### src/rtl/cim_seq_pkg.sv
// Shared encodings and geometry for the CIM macro sequencer.
package cim_seq_pkg;
    localparam int ADC_BITS = 4;
    localparam int N_COLS   = 16;
    localparam int N_ROWS   = 16;
    localparam int RSP_W    = ADC_BITS * N_COLS;

    typedef enum logic [1:0] {
        OP_WRITE = 2'b00,
        OP_READ  = 2'b01,
        OP_MAC   = 2'b10,
        OP_RSVD  = 2'b11
    } op_e;

    typedef enum logic [2:0] {
        S_IDLE,
        S_PRE,
        S_WR,
        S_EVAL,
        S_SENSE,
        S_RESP
    } state_e;

    function automatic int max4(input int a, input int b, input int c, input int d);
        int m;
        m = a;
        if (b > m) m = b;
        if (c > m) m = c;
        if (d > m) m = d;
        return m;
    endfunction

    function automatic logic [N_ROWS-1:0] onehot_row(input logic [3:0] row);
        return N_ROWS'(1) << row;
    endfunction
endpackage

### src/rtl/cim_macro_seq_if.sv
// Command/response handshake between a host and the CIM macro sequencer.
interface cim_macro_seq_if;
    import cim_seq_pkg::*;

    logic              cmd_valid;
    logic              cmd_ready;
    logic [1:0]        cmd_op;
    logic [3:0]        cmd_row;
    logic [N_COLS-1:0] cmd_data;
    logic              rsp_valid;
    logic [1:0]        rsp_op;
    logic              rsp_err;
    logic [RSP_W-1:0]  rsp_data;

    modport master (
        output cmd_valid, cmd_op, cmd_row, cmd_data,
        input  cmd_ready, rsp_valid, rsp_op, rsp_err, rsp_data
    );

    modport slave (
        input  cmd_valid, cmd_op, cmd_row, cmd_data,
        output cmd_ready, rsp_valid, rsp_op, rsp_err, rsp_data
    );
endinterface

### src/rtl/cim_phase_timer.sv
// Loadable down-counter; done_o marks the last cycle of a phase (count == 1).
module cim_phase_timer #(
    parameter int CNT_W = 3
) (
    input  logic             clk_i,
    input  logic             rst_i,
    input  logic             load_i,
    input  logic [CNT_W-1:0] load_val_i,
    output logic             done_o
);
    logic [CNT_W-1:0] cnt_q, cnt_d;

    // Saturates at zero so an idle timer never wraps back into a live count.
    always_comb begin
        cnt_d = cnt_q;
        if (load_i)
            cnt_d = load_val_i;
        else if (cnt_q != '0)
            cnt_d = cnt_q - 1'b1;
    end

    always_ff @(posedge clk_i) begin
        if (rst_i)
            cnt_q <= '0;
        else
            cnt_q <= cnt_d;
    end

    assign done_o = (cnt_q == CNT_W'(1));
endmodule

### src/rtl/cim_macro_seq.sv
// Phase sequencer for the 16x16 CIM macro: WRITE / READ / MAC over valid/ready,
// Moore-decoded wordlines and strobes, registered response.
module cim_macro_seq
    import cim_seq_pkg::*;
#(
    parameter int T_PRE   = 2,
    parameter int T_WR    = 2,
    parameter int T_EVAL  = 3,
    parameter int T_SENSE = 1
) (
    input  logic              wb_clk_i,
    input  logic              wb_rst_i,
    cim_macro_seq_if.slave    bus,
    output logic [N_ROWS-1:0] WWL,
    output logic [N_ROWS-1:0] RWL,
    output logic [N_ROWS-1:0] RWLB,
    output logic [N_COLS-1:0] Din,
    output logic              WE,
    output logic              PRE_SRAM,
    output logic              PRE_VLSA,
    output logic              PRE_CLSA,
    output logic              PRE_A,
    output logic              SAEN,
    output logic              VCLP,
    output logic              EN,
    input  logic [N_COLS-1:0] SA_OUT,
    input  logic [RSP_W-1:0]  adc_out
);
    localparam int CNT_W = $clog2(max4(T_PRE, T_WR, T_EVAL, T_SENSE)) + 1;

    state_e            state_q, state_d;
    op_e               op_q;
    logic [3:0]        row_q;
    logic [N_COLS-1:0] data_q;
    logic [1:0]        rsp_op_q;
    logic              rsp_err_q;
    logic [RSP_W-1:0]  rsp_data_q;
    logic              tmr_load, tmr_done;
    logic [CNT_W-1:0]  tmr_val;
    logic              accept;

    assign accept = (state_q == S_IDLE) && bus.cmd_valid;

    cim_phase_timer #(.CNT_W(CNT_W)) u_timer (
        .clk_i      (wb_clk_i),
        .rst_i      (wb_rst_i),
        .load_i     (tmr_load),
        .load_val_i (tmr_val),
        .done_o     (tmr_done)
    );

    always_comb begin
        state_d  = state_q;
        tmr_load = 1'b0;
        tmr_val  = '0;
        unique case (state_q)
            S_IDLE: if (bus.cmd_valid) begin
                if (op_e'(bus.cmd_op) == OP_RSVD) begin
                    state_d = S_RESP;
                end else begin
                    state_d  = S_PRE;
                    tmr_load = 1'b1;
                    tmr_val  = CNT_W'(T_PRE);
                end
            end
            S_PRE: if (tmr_done) begin
                tmr_load = 1'b1;
                if (op_q == OP_WRITE) begin
                    state_d = S_WR;
                    tmr_val = CNT_W'(T_WR);
                end else begin
                    state_d = S_EVAL;
                    tmr_val = CNT_W'(T_EVAL);
                end
            end
            S_WR:   if (tmr_done) state_d = S_RESP;
            S_EVAL: if (tmr_done) begin
                state_d  = S_SENSE;
                tmr_load = 1'b1;
                tmr_val  = CNT_W'(T_SENSE);
            end
            S_SENSE: if (tmr_done) state_d = S_RESP;
            S_RESP:  state_d = S_IDLE;
            default: state_d = S_IDLE;
        endcase
    end

    // Strobes decode purely from state, so a reset edge drops them immediately.
    always_comb begin
        WWL = '0; RWL = '0; RWLB = '0; Din = '0;
        WE = 1'b0; PRE_SRAM = 1'b0; PRE_VLSA = 1'b0; PRE_CLSA = 1'b0;
        PRE_A = 1'b0; SAEN = 1'b0; VCLP = 1'b0; EN = 1'b0;
        unique case (state_q)
            S_PRE: begin
                PRE_SRAM = 1'b1;
                PRE_VLSA = (op_q == OP_READ);
                PRE_CLSA = (op_q == OP_MAC);
                PRE_A    = (op_q == OP_MAC);
            end
            S_WR: begin
                WWL = onehot_row(row_q);
                WE  = 1'b1;
                Din = data_q;
            end
            S_EVAL, S_SENSE: begin
                if (op_q == OP_MAC) begin
                    RWL  = data_q;
                    RWLB = ~data_q;
                    EN   = 1'b1;
                    VCLP = 1'b1;
                end else begin
                    RWL  = onehot_row(row_q);
                    SAEN = (state_q == S_SENSE);
                end
            end
            default: ;
        endcase
    end

    always_ff @(posedge wb_clk_i) begin
        if (accept) begin
            op_q   <= op_e'(bus.cmd_op);
            row_q  <= bus.cmd_row;
            data_q <= bus.cmd_data;
        end
    end

    always_ff @(posedge wb_clk_i) begin
        if (wb_rst_i) begin
            state_q    <= S_IDLE;
            rsp_op_q   <= '0;
            rsp_err_q  <= 1'b0;
            rsp_data_q <= '0;
        end else begin
            state_q <= state_d;
            if (accept && op_e'(bus.cmd_op) == OP_RSVD) begin
                rsp_op_q   <= OP_RSVD;
                rsp_err_q  <= 1'b1;
                rsp_data_q <= '0;
            end else if (state_q == S_WR && tmr_done) begin
                rsp_op_q   <= OP_WRITE;
                rsp_err_q  <= 1'b0;
                rsp_data_q <= '0;
            end else if (state_q == S_SENSE && tmr_done) begin
                rsp_op_q   <= op_q;
                rsp_err_q  <= 1'b0;
                rsp_data_q <= (op_q == OP_MAC) ? adc_out
                                               : {{(RSP_W-N_COLS){1'b0}}, SA_OUT};
            end
        end
    end

    assign bus.cmd_ready = (state_q == S_IDLE);
    assign bus.rsp_valid = (state_q == S_RESP);
    assign bus.rsp_op    = rsp_op_q;
    assign bus.rsp_err   = rsp_err_q;
    assign bus.rsp_data  = rsp_data_q;
endmodule

### src/flat_wrapper.sv
// flat-port wrapper written by rule: the top's interface ports become plain ports
module cim_macro_seq_flat import cim_seq_pkg::*;
#(
    parameter int T_PRE   = 2,
    parameter int T_WR    = 2,
    parameter int T_EVAL  = 3,
    parameter int T_SENSE = 1
)
  (wb_clk_i, wb_rst_i, WWL, RWL, RWLB, Din, WE, PRE_SRAM, PRE_VLSA, PRE_CLSA, PRE_A, SAEN, VCLP, EN, SA_OUT, adc_out, bus_cmd_valid, bus_cmd_op, bus_cmd_row, bus_cmd_data, bus_cmd_ready, bus_rsp_valid, bus_rsp_op, bus_rsp_err, bus_rsp_data);
  cim_macro_seq_if bus_i ();
  input  logic wb_clk_i;
  input  logic wb_rst_i;
  output logic [N_ROWS-1:0] WWL;
  output logic [N_ROWS-1:0] RWL;
  output logic [N_ROWS-1:0] RWLB;
  output logic [N_COLS-1:0] Din;
  output logic WE;
  output logic PRE_SRAM;
  output logic PRE_VLSA;
  output logic PRE_CLSA;
  output logic PRE_A;
  output logic SAEN;
  output logic VCLP;
  output logic EN;
  input  logic [N_COLS-1:0] SA_OUT;
  input  logic [RSP_W-1:0] adc_out;
  input wire logic [$bits(bus_i.cmd_valid)-1:0] bus_cmd_valid;
  input wire logic [$bits(bus_i.cmd_op)-1:0] bus_cmd_op;
  input wire logic [$bits(bus_i.cmd_row)-1:0] bus_cmd_row;
  input wire logic [$bits(bus_i.cmd_data)-1:0] bus_cmd_data;
  output wire logic [$bits(bus_i.cmd_ready)-1:0] bus_cmd_ready;
  output wire logic [$bits(bus_i.rsp_valid)-1:0] bus_rsp_valid;
  output wire logic [$bits(bus_i.rsp_op)-1:0] bus_rsp_op;
  output wire logic [$bits(bus_i.rsp_err)-1:0] bus_rsp_err;
  output wire logic [$bits(bus_i.rsp_data)-1:0] bus_rsp_data;
  assign bus_i.cmd_valid = bus_cmd_valid;
  assign bus_i.cmd_op = bus_cmd_op;
  assign bus_i.cmd_row = bus_cmd_row;
  assign bus_i.cmd_data = bus_cmd_data;
  assign bus_cmd_ready = bus_i.cmd_ready;
  assign bus_rsp_valid = bus_i.rsp_valid;
  assign bus_rsp_op = bus_i.rsp_op;
  assign bus_rsp_err = bus_i.rsp_err;
  assign bus_rsp_data = bus_i.rsp_data;
  cim_macro_seq #(.T_PRE(T_PRE), .T_WR(T_WR), .T_EVAL(T_EVAL), .T_SENSE(T_SENSE)) u_core (.wb_clk_i(wb_clk_i), .wb_rst_i(wb_rst_i), .bus(bus_i), .WWL(WWL), .RWL(RWL), .RWLB(RWLB), .Din(Din), .WE(WE), .PRE_SRAM(PRE_SRAM), .PRE_VLSA(PRE_VLSA), .PRE_CLSA(PRE_CLSA), .PRE_A(PRE_A), .SAEN(SAEN), .VCLP(VCLP), .EN(EN), .SA_OUT(SA_OUT), .adc_out(adc_out));
endmodule
### config.mk
export PLATFORM = asap7
export DESIGN_NAME = cim_macro_seq_flat
export DESIGN_NICKNAME = d
export VERILOG_FILES = /design/src/rtl/cim_seq_pkg.sv /design/src/rtl/cim_macro_seq_if.sv /design/src/rtl/cim_phase_timer.sv /design/src/rtl/cim_macro_seq.sv /design/src/flat_wrapper.sv
export SDC_FILE = /design/constraint.sdc
export NUM_CORES = 1
export LEC_CHECK = 0
export BUFFER_PORTS_ARGS = -buffer_cell BUFx3_ASAP7_75t_R
export CORE_ASPECT_RATIO = 1.5
export CORE_MARGIN = 1
export CORE_UTILIZATION = 30
export CORNER = BC
export CTS_BUF_LIST = BUFx8_ASAP7_75t_R
export DETAILED_ROUTE_END_ITERATION = 10
export PLACE_DENSITY = 0.61
export SLEW_MARGIN = 10
export SYNTH_ARGS = -nofsm -noshare
export SYNTH_HDL_FRONTEND = slang
export SYNTH_SLANG_ARGS = --single-unit
### constraint.sdc
# times in ps, capacitances in fF
create_clock -name wb_clk_i -period 250 [get_ports wb_clk_i]
set_clock_uncertainty 20 [all_clocks]
set_input_delay 37.5 -clock wb_clk_i [delete_from_list [all_inputs] [get_ports wb_clk_i]]
set_output_delay 37.5 -clock wb_clk_i [all_outputs]
set_load 0.5 [all_outputs]
### asap7_excerpts/config.mk
# From asap7/config.mk (excerpt)
# A value set with ?= is a default, which the design's own settings replace.
export DONT_USE_CELLS          = *x1p*_ASAP7* *xp*_ASAP7*
export DONT_USE_CELLS          += SDF* ICG*
export MIN_ROUTING_LAYER       ?= M2
export MIN_CLK_ROUTING_LAYER   ?= M4
export MAX_ROUTING_LAYER       ?= M7
### asap7_excerpts/tech.lef
# From asap7/lef/asap7_tech_1x_201209.lef (excerpt)
LAYER M2
  TYPE ROUTING ;
  DIRECTION HORIZONTAL ;
  WIDTH 0.018 ;
  PITCH 0.045 0.036 ;
END M2
LAYER M3
  TYPE ROUTING ;
  DIRECTION VERTICAL ;
  PITCH 0.036 ;
  WIDTH 0.018 ;
END M3
LAYER M4
  TYPE ROUTING ;
  DIRECTION HORIZONTAL ;
  PITCH 0.048 ;
  WIDTH 0.024 ;
END M4
LAYER M5
  TYPE ROUTING ;
  DIRECTION VERTICAL ;
  PITCH 0.048 ;
  WIDTH 0.024 ;
END M5
LAYER M6
  TYPE ROUTING ;
  DIRECTION HORIZONTAL ;
  PITCH 0.064 ;
  WIDTH 0.032 ;
END M6
LAYER M7
  TYPE ROUTING ;
  DIRECTION VERTICAL ;
  PITCH 0.064 ;
  WIDTH 0.032 ;
  TYPE ROUTING ;
  DIRECTION VERTICAL ;
END M7
# From asap7/lef/asap7sc7p5t_28_R_1x_220121a.lef (excerpt)
SITE asap7sc7p5t
  CLASS CORE ;
  SIZE 0.054 BY 0.270 ;
END asap7sc7p5t
### asap7_excerpts/setRC.tcl
# From asap7/setRC.tcl (excerpt)
# Resistance in kohm and capacitance in fF, per um of wire. Final timing uses extracted values instead.
set_layer_rc -layer M2 -resistance 4.62311E-02 -capacitance 1.84542E-01
set_layer_rc -layer M3 -resistance 3.63251E-02 -capacitance 1.53955E-01
set_layer_rc -layer M4 -resistance 2.03083E-02 -capacitance 1.89434E-01
set_layer_rc -layer M5 -resistance 1.93005E-02 -capacitance 1.71593E-01
set_layer_rc -layer M6 -resistance 1.18619E-02 -capacitance 1.76146E-01
set_layer_rc -layer M7 -resistance 1.25311E-02 -capacitance 1.47030E-01
set_wire_rc -signal -resistance 3.23151E-02 -capacitance 1.73323E-01
set_wire_rc -clock -resistance 5.13971E-02 -capacitance 1.44549E-01
### asap7_excerpts/cells.lib
/* Excerpt of the cell library that the flow read, with its values unchanged. It holds, for a
   selection of cell families, the type with the most instances after synthesis of run 1. Some cells
   of the worst setup path after synthesis of run 1 are included. Some of that path's arcs have
   their delay table, in full. All files have the units and conditions of the first. Everything else
   is left out. */
/* asap7/lib/NLDM/asap7sc7p5t_INVBUF_RVT_FF_nldm_220122.lib.gz */
library (asap7sc7p5t_INVBUF_RVT_FF_nldm_211120) {
  delay_model : table_lookup;
  capacitive_load_unit (1,ff);
  leakage_power_unit : "1pW";
  time_unit : "1ps";
  voltage_unit : "1V";
  nom_temperature : 0;
  nom_voltage : 0.77;
  operating_conditions (PVT_0P77V_0C) {
    process : 1;
    temperature : 0;
    voltage : 0.77;
  }
  lu_table_template (delay_template_7x7_x1) {
    variable_1 : input_net_transition;
    variable_2 : total_output_net_capacitance;
  }
  cell (INVx1_ASAP7_75t_R) {
    area : 0.04374;
    leakage_power () {
      value : 32.6162;
    }
    pin (Y) {
      direction : output;
      function : "!A";
      max_capacitance : 46.08;
      timing () {
        related_pin : "A";
        timing_sense : negative_unate;
        timing_type : combinational;
        cell_fall (delay_template_7x7_x1) {
          index_1 ("5, 10, 20, 40, 80, 160, 320");
          index_2 ("0.72, 1.44, 2.88, 5.76, 11.52, 23.04, 46.08");
          values ( \
            "4.69356, 6.37879, 9.72935, 16.3992, 29.7051, 56.2699, 109.458", \
            "5.91043, 7.93671, 11.3697, 17.9746, 31.2557, 57.8164, 110.967", \
            "7.4414, 10.1602, 14.3589, 21.2492, 34.4354, 61.0358, 114.182", \
            "9.35102, 13.0167, 18.6943, 27.2499, 40.9069, 67.4718, 120.526", \
            "11.6061, 16.525, 24.021, 35.6269, 53.035, 80.1167, 133.667", \
            "14.0438, 20.6049, 30.6629, 45.8437, 69.4384, 104.651, 159.314", \
            "15.9662, 24.7547, 38.2493, 58.9832, 90.5531, 137.12, 207.424" \
          );
        }
      }
    }
    pin (A) {
      direction : input;
      capacitance : 0.683716;
    }
  }
}
/* asap7/lib/NLDM/asap7sc7p5t_SIMPLE_RVT_FF_nldm_211120.lib.gz */
library (asap7sc7p5t_SIMPLE_RVT_FF_nldm_250407) {
  lu_table_template (delay_template_7x7) {
    variable_1 : input_net_transition;
    variable_2 : total_output_net_capacitance;
  }
  cell (AND3x1_ASAP7_75t_R) {
    area : 0.08748;
    cell_leakage_power : 64.4823;
    leakage_power () {
      value : 64.4823;
    }
    pin (Y) {
      direction : output;
      function : "(A * B * C)";
      max_capacitance : 46.08;
    }
    pin (A) {
      direction : input;
      capacitance : 0.653322;
    }
    pin (B) {
      direction : input;
      capacitance : 0.612447;
    }
    pin (C) {
      direction : input;
      capacitance : 0.645417;
    }
  }
  cell (NOR2x1_ASAP7_75t_R) {
    area : 0.08748;
    pin (Y) {
      direction : output;
      function : "(!A * !B)";
      max_capacitance : 46.08;
      timing () {
        related_pin : "B";
        timing_sense : negative_unate;
        timing_type : combinational;
        cell_fall (delay_template_7x7) {
          index_1 ("5, 10, 20, 40, 80, 160, 320");
          index_2 ("0.72, 1.44, 2.88, 5.76, 11.52, 23.04, 46.08");
          values ( \
            "5.76459, 7.58798, 11.061, 17.8188, 31.1867, 57.8425, 111.108", \
            "7.09374, 9.07232, 12.5792, 19.3799, 32.7821, 59.4597, 112.744", \
            "8.81029, 11.4265, 15.6103, 22.5113, 35.9617, 62.696, 115.993", \
            "11.1162, 14.5169, 20.0074, 28.5541, 42.3803, 69.1332, 122.453", \
            "14.1667, 18.6409, 25.8586, 37.1815, 54.4579, 82.1005, 135.469", \
            "18.2503, 24.149, 33.5791, 48.4299, 71.3225, 106.142, 161.47", \
            "23.5388, 31.4111, 43.8414, 63.4648, 93.5587, 139.744, 209.659" \
          );
        }
      }
    }
    pin (A) {
      direction : input;
      capacitance : 1.08944;
    }
    pin (B) {
      direction : input;
      capacitance : 1.10419;
    }
  }
}
/* asap7/lib/NLDM/asap7sc7p5t_SEQ_RVT_FF_nldm_220123.lib */
library (asap7sc7p5t_SEQ_RVT_FF_nldm_220123) {
  lu_table_template (delay_template_7x7) {
    variable_1 : input_net_transition;
    variable_2 : total_output_net_capacitance;
  }
  cell (DFFHQNx1_ASAP7_75t_R) {
    area : 0.2916;
    leakage_power () {
      value : 150.698;
    }
    pin (QN) {
      direction : output;
      function : "IQN";
      max_capacitance : 46.08;
      timing () {
        related_pin : "CLK";
        timing_sense : non_unate;
        timing_type : rising_edge;
        cell_rise (delay_template_7x7) {
          index_1 ("5, 10, 20, 40, 80, 160, 320");
          index_2 ("0.72, 1.44, 2.88, 5.76, 11.52, 23.04, 46.08");
          values ( \
            "33.7549, 37.0862, 42.5329, 51.6495, 67.6078, 98.0141, 158.312", \
            "35.3278, 38.6193, 44.0722, 53.2093, 69.1807, 99.5755, 159.863", \
            "37.8917, 41.225, 46.6707, 55.7888, 71.7458, 102.15, 162.447", \
            "41.5975, 44.9369, 50.3807, 59.4977, 75.4545, 105.863, 166.15", \
            "46.4214, 49.7606, 55.2055, 64.3239, 80.2705, 110.691, 170.977", \
            "52.6827, 56.0193, 61.4665, 70.5944, 86.5556, 116.977, 177.287", \
            "60.1412, 63.481, 68.9239, 78.0464, 94.0076, 124.42, 184.711" \
          );
        }
      }
    }
    pin (CLK) {
      direction : input;
      capacitance : 0.52201;
    }
    pin (D) {
      direction : input;
      capacitance : 0.62135;
    }
    ff (IQN,IQNN) {
      clocked_on : "CLK";
      next_state : "!D";
    }
  }
}
; ---- Word level (Yosys, flattened, before mapping)
; Index checks and enable logic that the tools add are counted.
[word_totals]
out_inout_bits = 141
ff_bits = 95
memories = 0
wordCells = 77
romBits = 0
latchBits = 0
input_bits = 105
ramBits = 0
[op_classes]
shift = 1
n_addsub = 1
n_reduce_logical = 14
mux = 39
n_bitwise = 1
n_div = 0
n_eq_ne = 13
n_lt_le_gt_ge = 0
multipliers = 0
[ops]
columns = cell, count
row1 = two-way mux 16 bit, 6
row2 = two-way mux 64 bit, 1
row3 = two-way mux 3 bit, 9
row4 = two-way mux 1 bit, 16
row5 = inverter 16 bit, 1
row6 = "<< shifter 1 x 4 -> 16 bit, first input constant", 1
row7 = case mux 3 bit (4 select lines), 1
row8 = case mux 3 bit (3 select lines), 1
row9 = two-way mux 2 bit, 4
row10 = "== test 3 x 1 -> 1 bit, second input constant", 2
row11 = "== test 3 x 2 -> 1 bit, second input constant", 2
row12 = "== test 3 bit, second input constant", 2
row13 = "inequality test 2 x 1 -> 1 bit, second input constant", 3
row14 = nonzero test 3 bit, 2
row15 = OR reduction 2 bit, 3
row16 = "== test 2 bit, second input constant", 2
row17 = logical AND 1 bit, 4
row18 = AND reduction 4 bit, 1
row19 = logical NOT 3 bit, 1
row20 = OR reduction 3 bit, 1
row21 = "subtractor 3 x 1 -> 3 bit, second input constant", 1
row22 = "== test 2 x 1 -> 1 bit, second input constant", 1
row23 = logical NOT 2 bit, 1
row24 = "inequality test 2 bit, second input constant", 1
row25 = other kinds (2), 2

; ---- Longest topological paths before layout
; Gate-level depths: netlist of run 1.
[logic_depth]
ltp_word = 5
mapped_depth = 7
ltp_nobuf = 4

; ---- By module
; From an unflattened synthesis of run 1, not the netlist that was laid out.
[hier_totals]
hier_cells = 634
hier_area_um2 = 73.906
[by_module_without_submodules]
columns = module, area_per_inst_um2, seq_area_each_um2, n_inst, cells_each
row1 = cim_macro_seq, 71.486, 26.827, 1, 615
row2 = cim_phase_timer, 2.420, 0.875, 1, 19

; ---- Worst setup path after synthesis of run 1
; Ideal clock, no wire load.
[synth_timing]
path_kind = reg2out
startpoint = register u_core.op_q[1]
endpoint = output RWL[10]
slack_ps = 18.7
path_stages_with_launch = 7
arrival_ps = 173.8
path_cell_list = DFFHQNx1 -> INVx1 -> NAND2x1 -> BUFx2 -> BUFx2 -> NOR2x1 -> OA21x2
[synth_via]
elab_chain_cells = 3
[synth_lines]
columns = item, line_no
row1 = from (decl), cim_macro_seq.sv:32  ; op_e op_q;
row2 = from (signal assigned), cim_macro_seq.sv:122  ; op_q <= op_e'(bus.cmd_op);
row3 = == test 2 bit, cim_macro_seq.sv:106  ; if (op_q == OP_MAC) begin
row4 = two-way mux 16 bit, cim_macro_seq.sv:106
row5 = two-way mux 16 bit, cim_macro_seq.sv:93  ; unique case (state_q)
row6 = to (decl), flat_wrapper.sv:14  ; output logic [N_ROWS-1:0] RWL;
; No other way between the ends.

; ---- Worst setup path in the final report of run 1
[layout_timing]
startpoint = register u_core.state_q[0]
endpoint = output WWL[0]
[layout_via]
elab_chain_cells = 2
[layout_lines]
columns = item, line_no
row1 = from (decl), cim_macro_seq.sv:31  ; state_e state_q, state_d;
row2 = from (signal assigned), cim_macro_seq.sv:135  ; state_q <= state_d;
row3 = == test 3 x 2 -> 1 bit, cim_macro_seq.sv:93
row4 = two-way mux 16 bit, cim_macro_seq.sv:93
row5 = to (decl), flat_wrapper.sv:13  ; output logic [N_ROWS-1:0] WWL;
; No other way between the ends.

; ---- Cells and area after synthesis of run 1, for the excerpt's cell types
[synth_cells_by_type]
columns = cell_type, count, total_area_um2
row1 = AND3x1, 105, 9.185
row2 = DFFHQNx1, 95, 27.702
row3 = INVx1, 80, 3.499
row4 = NOR2x1, 59, 5.161
row5 = other types (19), 306, 28.591
row6 = total, 645, 74.139

; ---- Cell delays on the worst setup path before layout of run 1
; Ideal clock, no wire load.
[synth_path_start]
path_kind = reg2out
launch_clk_at_ps = 0.0
[synth_arcs]
columns = cell_type, pins, edges, in_slew_ps, output_load_fF, cell_delay_ps
row1 = DFFHQNx1, CLK->QN, rise->rise, 0.0, 3.61, 43.3
row2 = INVx1, A->Y, rise->fall, 30.0, 6.64, 26.3
row3 = NAND2x1, A->Y, fall->rise, 37.2, 2.31, 22.0
row4 = BUFx2, A->Y, rise->rise, 25.3, 6.08, 24.9
row5 = BUFx2, A->Y, rise->rise, 21.2, 10.57, 30.2
row6 = NOR2x1, B->Y, rise->fall, 34.2, 0.62, 10.0
row7 = OA21x2, A1->Y, fall->fall, 12.8, 0.50, 17.0
[synth_capture]
arrival_ps = 173.8
required_time_ps = 192.5
slack_ps = 18.7

==> results of run 1 <==
[worst max-delay path by stage]
stage | start | slack (ps) | to | cells after the start
detailed placement | u_core.state_q[0] | 15 | WWL[0] | 6
finish | u_core.state_q[0] | -17 | WWL[0] | 7
global placement | u_core.state_q[0] | 15 | WWL[0] | 6
global route | u_core.state_q[0] | -23 | RWLB[9] | 8
CTS | u_core.state_q[0] | -17 | WWL[0] | 6
floorplan | u_core.op_q[1] | 19 | RWL[10] | 6
[routing by layer]
layer	wire (um)	vias to the layer above	track usage, %
M4	214	128	3.66
M6	0	0	0
M1	-	2833	-
M2	821	3640	16.8
M3	1130	446	17.9
M7	0	-	0
M5	121	0	3.41
[what timing repair did]
item                                   CTS  global route
resized for setup                       18            19
hold buffers                            94             0
setup endpoints to repair               69            68
gates cloned                             3             3
setup buffers                            9             7
pin swaps                                0             1
endpoints found under the hold margin   74             0
[state kept, by name, indices dropped and copies added, names as in the netlist]
name / count
u_core.row_q: 4
u_core.bus.rsp_err: 1
u_core.bus.rsp_op: 2
u_core.u_timer.cnt_q: 3
u_core.bus.rsp_data: 64
u_core.state_q: 3
u_core.op_q: 2
u_core.data_q: 16
[power groups by stage]
stage	logic [W]	registers, W	clock network, W
finish	0.00106	0.000849	0.000405
global route	0.00111	0.000856	0.000428
CTS	0.00101	0.000848	0.000413
detailed placement	0.000907	0.000868	0
global placement	0.000909	0.000869	0
floorplan	0.000704	0.000834	0
[final cells by class]
cell class | count | area (sq um) | share of cell area (%)
Multi-Input combinational cell | 412 | 38.6 | 34.6
Sequential cell | 95 | 27.7 | 24.9
Clock buffer | 9 | 1.57 | 1.41
Timing Repair Buffer | 398 | 35.0 | 31.4
Clock inverter | 7 | 0.802 | 0.720
Inverter | 81 | 3.62 | 3.25
Tap cell | 142 | 4.14 | 3.72
[per-stage QoR]
step / total power, W / util (%)
after global routing: 0.00239 / 45.4
final: 0.00231 / 45.4
after global placement: 0.00178 / 40.4
after detailed placement: 0.00177 / 40.4
after floorplan: 0.00154 / -
after CTS: 0.00227 / 44.8
[kinds of logic after synthesis]
group	count (synthesis)
AND/OR/NAND/NOR	270
flip-flops	95
buffers and inverters	138
AO/OA/AOI/OAI	142
[worst min-delay path: stages]
cell     delay, ps
BUFx3           10
AO21x1          14
OA211x2         21
[placed cells by master, fill, tap and decap left out, types with 4 or more instances in the layout]
cell type,n
AND2x2,54
OR3x1,6
INVx2,4
OA211x2,19
INVx1,78
BUFx6f,18
DFFHQNx1,92
BUFx3,280
AOI21x1,6
AND4x1,15
AND5x1,4
AND3x1,105
BUFx8,9
AO21x1,43
BUFx2,94
OA21x2,70
NOR2x1,59
NAND2x1,19
==> impl_metrics.yaml, run 1 <==
status:
  outcome: "complete, but fails checks"
  violations: "negative setup slack"
timing:
  period_minus_slack_ps: 267
  relSlewSlack_pct: 75.5
  max_slew.worst_pin.slew_ps: 78.5
  finalWorstSetupSlack_ps: -16.8
  max_freq_mhz: 3750
  rsz0062_at_grt: "true"
  finalCritPeriodShare_pct: 107
  fin_tns_setup_ps: -540
  hold_slack_ps: 5.28
  setup_violations: 54
  drv_slew: 0
  hold_violations: 0
logic_synthesis:
  synth_cell_types: 23
  synth_compound_area_share_pct: 19.4
  synthesis.nets: 750
  postSynthCellCount: 645
  async_reset_ff_share_pct: 0
  ys.warnings.count: 1
  synthTopCellsByArea: "DFFHQNx1, AND3x1, OA21x2, NOR2x1, AND2x2"
  syn_area_sq_um: 74.1
  synth_top_area_share_pct: 37.4
  synth_area_leader_cell: "DFFHQNx1"
  ys_ff_latch: 95
  synth_comb_area_leader: "simple AND/OR/NAND/NOR gates"
  synth_top_flop_cell: "DFFHQNx1"
  synth_common_cells: "AND3x1, DFFHQNx1, INVx1"
  ys_seq_area_share_pct: 37.4
  synth-xor-area-share_pct: 0
  yosysMostFrequentCell: "AND3x1"
  yosys.area_share.simple_pct: 32.5
  syn_area_per_cell_sq_um: 0.115
  yosys.area_share.adder_pct: 0
worst_setup_path:
  cp_num_buf_inv: 5
  path_common_cell: "BUFx3"
  path_max_fanout: 5
  reg2reg_slack_ps: 8
  crit_arrival_ps: 209
  critical_path_required_ps: 193
  timing.rr.end: "u_core.bus.rsp_data[61]"
  worstPathCellList: "BUFx3 > INVx3 > OR3x1 > INVx2 > BUFx6f > AND5x1 > BUFx3"
  worst_r2r_startpoint: "u_core.state_q[0]"
  reg2reg_depth: 8
  end_kind: "primary output"
  start_kind: "flop"
  slowest_stage: "DFFHQNx1"
  criticalPathCategory: "reg -> out"
  critPathTopFamily: "buffers and inverters"
  worst_path_largest_cell_delay_ps: 40
grt:
  gr-total-overflow: 0
  grt_pass1_wl_mm: 3.45
  track_usage_pct: 8.57
  grt_max_degree: 45
  grt_pass1_vias: 6781
clocking:
  clock_latency_ps: 43
  cts_buffer_depth: 2
  clk_pin_slew_ps: 18
  cts_buffers: 9
  cts_tree: "done"
  htreeDepth: 3
  cts_sinks: 95
  cts_root_buf: "BUFx8"
floorplanning:
  coreArea_sq_um: 245
  rows: 71
  pin_count: 246
  dieArea_sq_um: 315
  initial_utilization_pct: 30.2
  dieWidth_um: 14.8
  die_y_um: 21.3
pwr:
  power.density_nw_per_um2: 20800
  p_int_w: 0.00142
  seqPwrFrac_pct: 36.7
  comb_power_share_pct: 45.8
  max-vdd-ir-drop_v: 0.00397
  power_frac_clock_pct: 17.5
  p_sw_w: 0.000892
  swShare_pct: 38.6
  leakage_nw: 80.2
placement:
  place_inst: 1012
  io_buffers: 245
  gp_congestion: 0.579
  dp_hpwl_mm: 1.65
  dp_slack_ps: 15.3
  placed_cell_area_sq_um: 99.0
flow_run:
  cap_violations: 0
layout:
  layout-drive-gt1-share_pct: 56.7
  antenna_cells: 0
  finalNonFillerCells: 1144
  fin_area_sq_um: 111
  fin_nets: 1102
  fill_cells: 1287
  area_delta_synth_final_pct: 50.3
routing:
  viasPerCell: 6.16
  route.detailed.drc: 0
  num_vias: 7047
  drt-wirelength-per-cell_um: 1.99
  wirelength_mm: 2.28
  ant_nets: 0
  drt-pass1-iter-count: 4
  drtIter0Drc: 119
min_path:
  min_from: "SA_OUT[15]"
  hold_class: "in -> reg"
  whs_path_depth: 3
  holdPathEnd: "u_core.bus.rsp_data[15]"
No activity file was read; power rests on OpenSTA's default activity.
==> run 2, diff against run 1 <==
- ABC_AREA: not set -> 1
- BUFFER_PORTS_ARGS: -buffer_cell BUFx3_ASAP7_75t_R -> -buffer_cell BUFx4_ASAP7_75t_R
- TNS_END_PERCENT: not set -> 100
==> impl_metrics.yaml, run 2 <==
routing:
  drtIter0Drc: 80
  drt-pass1-iter-count: 4
  wirelength_mm: 2.23
  viasPerCell: 5.89
  ant_nets: 0
  num_vias: 6612
  drt-wirelength-per-cell_um: 1.98
  route.detailed.drc: 0
placement:
  place_inst: 1013
  dp_slack_ps: 19.1
  placed_cell_area_sq_um: 107
  gp_congestion: 0.547
  io_buffers: 245
  dp_hpwl_mm: 1.69
worst_setup_path:
  path_max_fanout: 16
  worstSetupPathDepth: 7
  critical_path_required_ps: 193
  crit_arrival_ps: 206
  slowest_stage: "DFFHQNx2"
  worst_path_largest_cell_delay_ps: 52
  critPathTopFamily: "flip-flops"
  criticalPathCategory: "reg -> out"
  end_kind: "primary output"
  cp_num_buf_inv: 3
  worstPathCellList: "BUFx6f > NOR2x2 > AOI21x1 > BUFx6f > AOI21x1 > OA21x2 > BUFx4f"
  start_kind: "flop"
  reg2reg_depth: 8
layout:
  final_common_cell: "BUFx4"
  layout-drive-gt1-share_pct: 47.8
  largest_reg_flops: 64
  finalNonFillerCells: 1123
  fin_area_sq_um: 122
  fin_util_pct: 46.9
  fin_nets: 1078
  final_cell_mix: "BUFx4, INVx1, DFFHQNx1, AOI21x1, BUFx2"
  antenna_cells: 0
  area_delta_synth_final_pct: 54.0
logic_synthesis:
  synth_top_flop_cell: "DFFHQNx1"
  async_reset_ff_share_pct: 0
  ys_ff_latch: 95
  synth_area_leader_cell: "DFFHQNx1"
  syn_area_sq_um: 79.4
  yosysMostFrequentCell: "INVx1"
  synth_common_cells: "INVx1, DFFHQNx1, AOI21x1"
  ys_seq_area_share_pct: 34.9
  postSynthCellCount: 648
  syn_area_per_cell_sq_um: 0.123
  ys.warnings.count: 1
  synthTopCellsByArea: "DFFHQNx1, AOI21x1, AOI211x1, INVx1, NAND2x1"
  synth_cell_types: 24
  synthesis.nets: 753
  synth_top_area_share_pct: 34.9
grt:
  gr-total-overflow: 0
  grt_pass1_vias: 6486
  track_usage_pct: 8.01
  grt_max_degree: 36
  grt_pass1_wl_mm: 3.34
floorplanning:
  die_y_um: 21.9
  rows: 73
  dieArea_sq_um: 335
  dieWidth_um: 15.3
  pin_count: 246
  initial_utilization_pct: 30.5
  coreArea_sq_um: 261
clocking:
  cts_root_buf: "BUFx8"
  clk_pin_slew_ps: 15
  clock_latency_ps: 43
  htreeDepth: 3
  cts_sinks: 95
  cts_tree: "done"
  cts_buffer_depth: 2
  cts_buffers: 9
timing:
  max_slew.worst_pin.slew_ps: 70.4
  hold_violations: 0
  relSlewSlack_pct: 78.0
  period_minus_slack_ps: 264
  rsz0062_at_grt: "true"
  finalCritPeriodShare_pct: 106
  setup_violations: 65
  max_freq_mhz: 3790
  finalWorstSetupSlack_ps: -13.9
  drv_slew: 0
  fin_tns_setup_ps: -493
pwr:
  power.density_nw_per_um2: 21600
  comb_power_share_pct: 52.5
  power_frac_clock_pct: 14.8
  max-vdd-ir-drop_v: 0.00690
  seqPwrFrac_pct: 32.7
  p_int_w: 0.00158
  swShare_pct: 40.4
  p_sw_w: 0.00107
  leakage_nw: 83.2
flow_run:
  cap_violations: 0
status:
  outcome: "complete, but fails checks"
  violations: "negative setup slack"
min_path:
  whs_path_depth: 4
  hold_class: "in -> reg"
-- run 2: power by group through the flow --
stage | Clock (W) | Combinational [W] | Sequential, W
floorplan | 0 | 0.000886 | 0.000843
global placement | 0 | 0.00115 | 0.000891
detailed placement | 0 | 0.00114 | 0.000892
CTS | 0.000402 | 0.00128 | 0.000868
global route | 0.000418 | 0.00145 | 0.000873
finish | 0.000391 | 0.00139 | 0.000866
-- run 2: path summary, 6_finish.rpt --
kind                           startpoint                       to  slack [ps]
setup / recovery        u_core.state_q[0]                   RWL[1]         -14
hold / removal                adc_out[46]  u_core.bus.rsp_data[46]           6
setup reg to reg        u_core.state_q[2]  u_core.bus.rsp_data[45]           9
hold reg to reg   u_core.bus.rsp_data[61]  u_core.bus.rsp_data[61]          20
-- run 2: routing by layer --
| layer | global-route usage [%] | wire length [um] |
|---|---|---|
| M6 | 0 | 0 |
| M2 | 15.5 | 795 |
| M5 | 4.62 | 173 |
| M3 | 16.5 | 1100 |
| M7 | 0 | 0 |
| M4 | 2.52 | 161 |
-- run 2: area by class of cell --
type | count | area (sq um)
Multi-Input combinational cell | 384 | 44.3
Timing Repair Buffer | 365 | 38.6
Tap cell | 146 | 4.26
Fill cell | 1285 | 138
Clock inverter | 6 | 0.467
Inverter | 118 | 5.35
Clock buffer | 9 | 1.57
Sequential cell | 95 | 27.7
-- run 2: timing repair --
action	4_1_cts	5_1_grt
endpoints found under the hold margin	72	1
gates resized for setup	77	105
setup buffers	12	5
endpoints found under the setup margin	72	71
pin swaps	2	6
cloned	1	4
hold buffers	72	1
-- run 2: cells by family (layout without fill, tap and decap cells) --
group	Yosys count	after routing	share of synthesized area (%)
compound gates	202	202	31.4
simple gates	181	181	21.5
buf+inv	169	498	12.0
flops	95	95	34.9
xor+xnor	1	1	0.202
-- run 2: tightest hold or removal path, cell delays in order --
cell and delay [ps]:
BUFx2 10, BUFx4 17, AOI21x1 8, AOI211x1 8
-- run 2: per-stage QoR --
step / hold WS (ps) / total power (W)
4_1_cts: 0.197 / 0.00255
3_3_place_gp: 20.1 / 0.00204
3_5_place_dp: 20.1 / 0.00204
5_1_grt: 2.71 / 0.00274
2_1_floorplan: 19.0 / 0.00173
6_report: 5.63 / 0.00265
==> run 3, diff against run 2 <==
- CTS_CLUSTER_DIAMETER: not set -> 30
- HOLD_SLACK_MARGIN: not set -> 8.0
==> impl_metrics.yaml, run 3 (synthesis gave the netlist of run 2 again) <==
status:
  violations: "negative setup slack"
  outcome: "complete, but fails checks"
timing:
  period_minus_slack_ps: 264
  hold_slack_ps: 11.2
  finalCritPeriodShare_pct: 106
  fin_tns_setup_ps: -506
  setup_violations: 65
  max_slew.worst_pin.slew_ps: 70.2
  rsz0062_at_grt: "true"
  max_freq_mhz: 3780
  relSlewSlack_pct: 78.1
  finalWorstSetupSlack_ps: -14.3
  hold_violations: 0
  drv_slew: 0
worst_setup_path:
  worst_r2r_startpoint: "u_core.state_q[2]"
  reg2reg_depth: 8
  criticalPathCategory: "reg -> out"
  crit_arrival_ps: 207
  end_kind: "primary output"
  start_kind: "flop"
  timing.rr.end: "u_core.bus.rsp_data[45]"
  reg2reg_slack_ps: 9
  worstPathCellList: "BUFx6f > NOR2x2 > AOI21x1 > BUFx6f > AOI21x1 > OA21x2 > BUFx4f"
  path_max_fanout: 16
  worst_path_largest_cell_delay_ps: 52
  critical_path_required_ps: 193
  slowest_stage: "DFFHQNx2"
layout:
  final_cell_mix: "BUFx4, BUFx2, INVx1, DFFHQNx1, AOI21x1"
  area_delta_synth_final_pct: 59.9
  register_area_sq_um: 27.7
  fill_cells: 1287
  largest_reg_flops: 64
  fin_nets: 1141
  final_common_cell: "BUFx4"
  layout-drive-gt1-share_pct: 51.0
  antenna_cells: 0
  multi_input_area_sq_um: 44.4
grt:
  grt_pass1_vias: 6835
  grt_max_degree: 36
  grt_util_m2_pct: 15.7
  top_usage_layer: "M3"
  grtUsagem3_pct: 17.3
  grt_use_m4_pct: 2.51
  grt_pass1_wl_mm: 3.42
  gr-total-overflow: 0
  track_usage_pct: 8.16
routing:
  viasPerCell: 5.83
  wirelength_mm: 2.28
  drt-wirelength-per-cell_um: 1.92
  route.detailed.drc: 0
  num_vias: 6920
  drtIter0Drc: 49
  drt-pass1-iter-count: 4
  ant_nets: 0
pwr:
  max-vdd-ir-drop_v: 0.00690
  total_power_w: 0.00267
  leakage_nw: 86.1
  power.density_nw_per_um2: 21100
clocking:
  cts_root_buf: "BUFx8"
  cts_buffers: 9
  cts_tree: "done"
  clock_latency_ps: 43
  cts_buffer_depth: 2
  htreeDepth: 3
  cts_sinks: 95
  clk_pin_slew_ps: 15
min_path:
  whs_path_depth: 4
  holdPathEnd: "u_core.state_q[0]"
  min_from: "bus_cmd_valid"
  hold_class: "in -> reg"
placement:
  dp_hpwl_mm: 1.69
  gp_congestion: 0.547
  io_buffers: 245
floorplanning:
  dieArea_sq_um: 335
  dieWidth_um: 15.3
  coreArea_sq_um: 261
  initial_utilization_pct: 30.5
  rows: 73
  die_y_um: 21.9
  pin_count: 246
flow_run:
  cap_violations: 0
## run 3: cell count changes in the layout (fill, tap and decap cells not counted)
| cell | before | now |
|---|---|---|
| AND2x4 | 31 | 32 |
| BUFx6f | 70 | 71 |
| AND2x2 | 5 | 4 |
| BUFx4 | 182 | 181 |
| BUFx2 | 73 | 136 |
## run 3: layout make-up
class                      instances  share of cell area [%]
multi-input combinational        384                    34.9
timing repair buffer             428                    34.0
sequential                        95                    21.9
inverter                         118                    4.21
tap                              146                    3.35
clock buffer                       9                    1.24
clock inverter                     6                   0.367
## run 3: worst max-delay path, delay by kind of cell, from the launching register on
family | cells | cell delay [ps]
AO/OA/AOI/OAI | 3 | 43
buffers and inverters | 3 | 50
flip-flops | 1 | 52
AND/OR/NAND/NOR | 1 | 9
## run 3: where the power goes
part | internal, W | switching [W] | total (W)
Sequential | 0.000754 | 0.000111 | 0.000865
Clock | 0.000176 | 0.000215 | 0.000391
Combinational | 0.000667 | 0.000750 | 0.00142
## run 3: metal layers
metal  vias up  routed length [um]
M1        2864                   -
M2        3585                 801
M3         331                1160
M4         136                 162
M5           2                 154
M6           2                   0
M7           -                   0
## run 3: how the worst max path moves through the flow
| stage | startpoint | endpoint | slack [ps] | cells past startpoint |
|---|---|---|---|---|
| after floorplan | u_core.state_q[1] | VCLP | -0.01 | 9 |
| after global placement | u_core.state_q[2] | RWLB[4] | 20 | 7 |
| after detailed placement | u_core.op_q[1] | PRE_A | 19 | 5 |
| after CTS | u_core.state_q[2] | RWLB[9] | -14 | 7 |
| after global routing | u_core.state_q[2] | Din[9] | -21 | 7 |
| final | u_core.state_q[0] | RWL[4] | -14 | 7 |
## run 3: timing repair
| action | 4_1_cts | 5_1_grt |
|---|---|---|
| gates cloned | 1 | 4 |
| hold buffers | 136 | 0 |
| setup buffers | 12 | 5 |
| gates resized for setup | 77 | 108 |
| endpoints found under the setup margin | 72 | 71 |
| endpoints found under the hold margin | 89 | 0 |
| pin swaps | 2 | 6 |
## run 3: metrics by stage
| stage | util [%] | setup slack (ps) | cells | area, sq um |
|---|---|---|---|---|
| after floorplan | - | -0.0105 | 648 | 79.5 |
| after global placement | 41.2 | 20.3 | 1013 | 107 |
| after detailed placement | 41.2 | 19.1 | 1013 | 107 |
| after CTS | 46.9 | -14.4 | 1177 | 122 |
| after global routing | 48.7 | -21.2 | 1186 | 127 |
| final | 48.7 | -14.3 | 1186 | 127 |
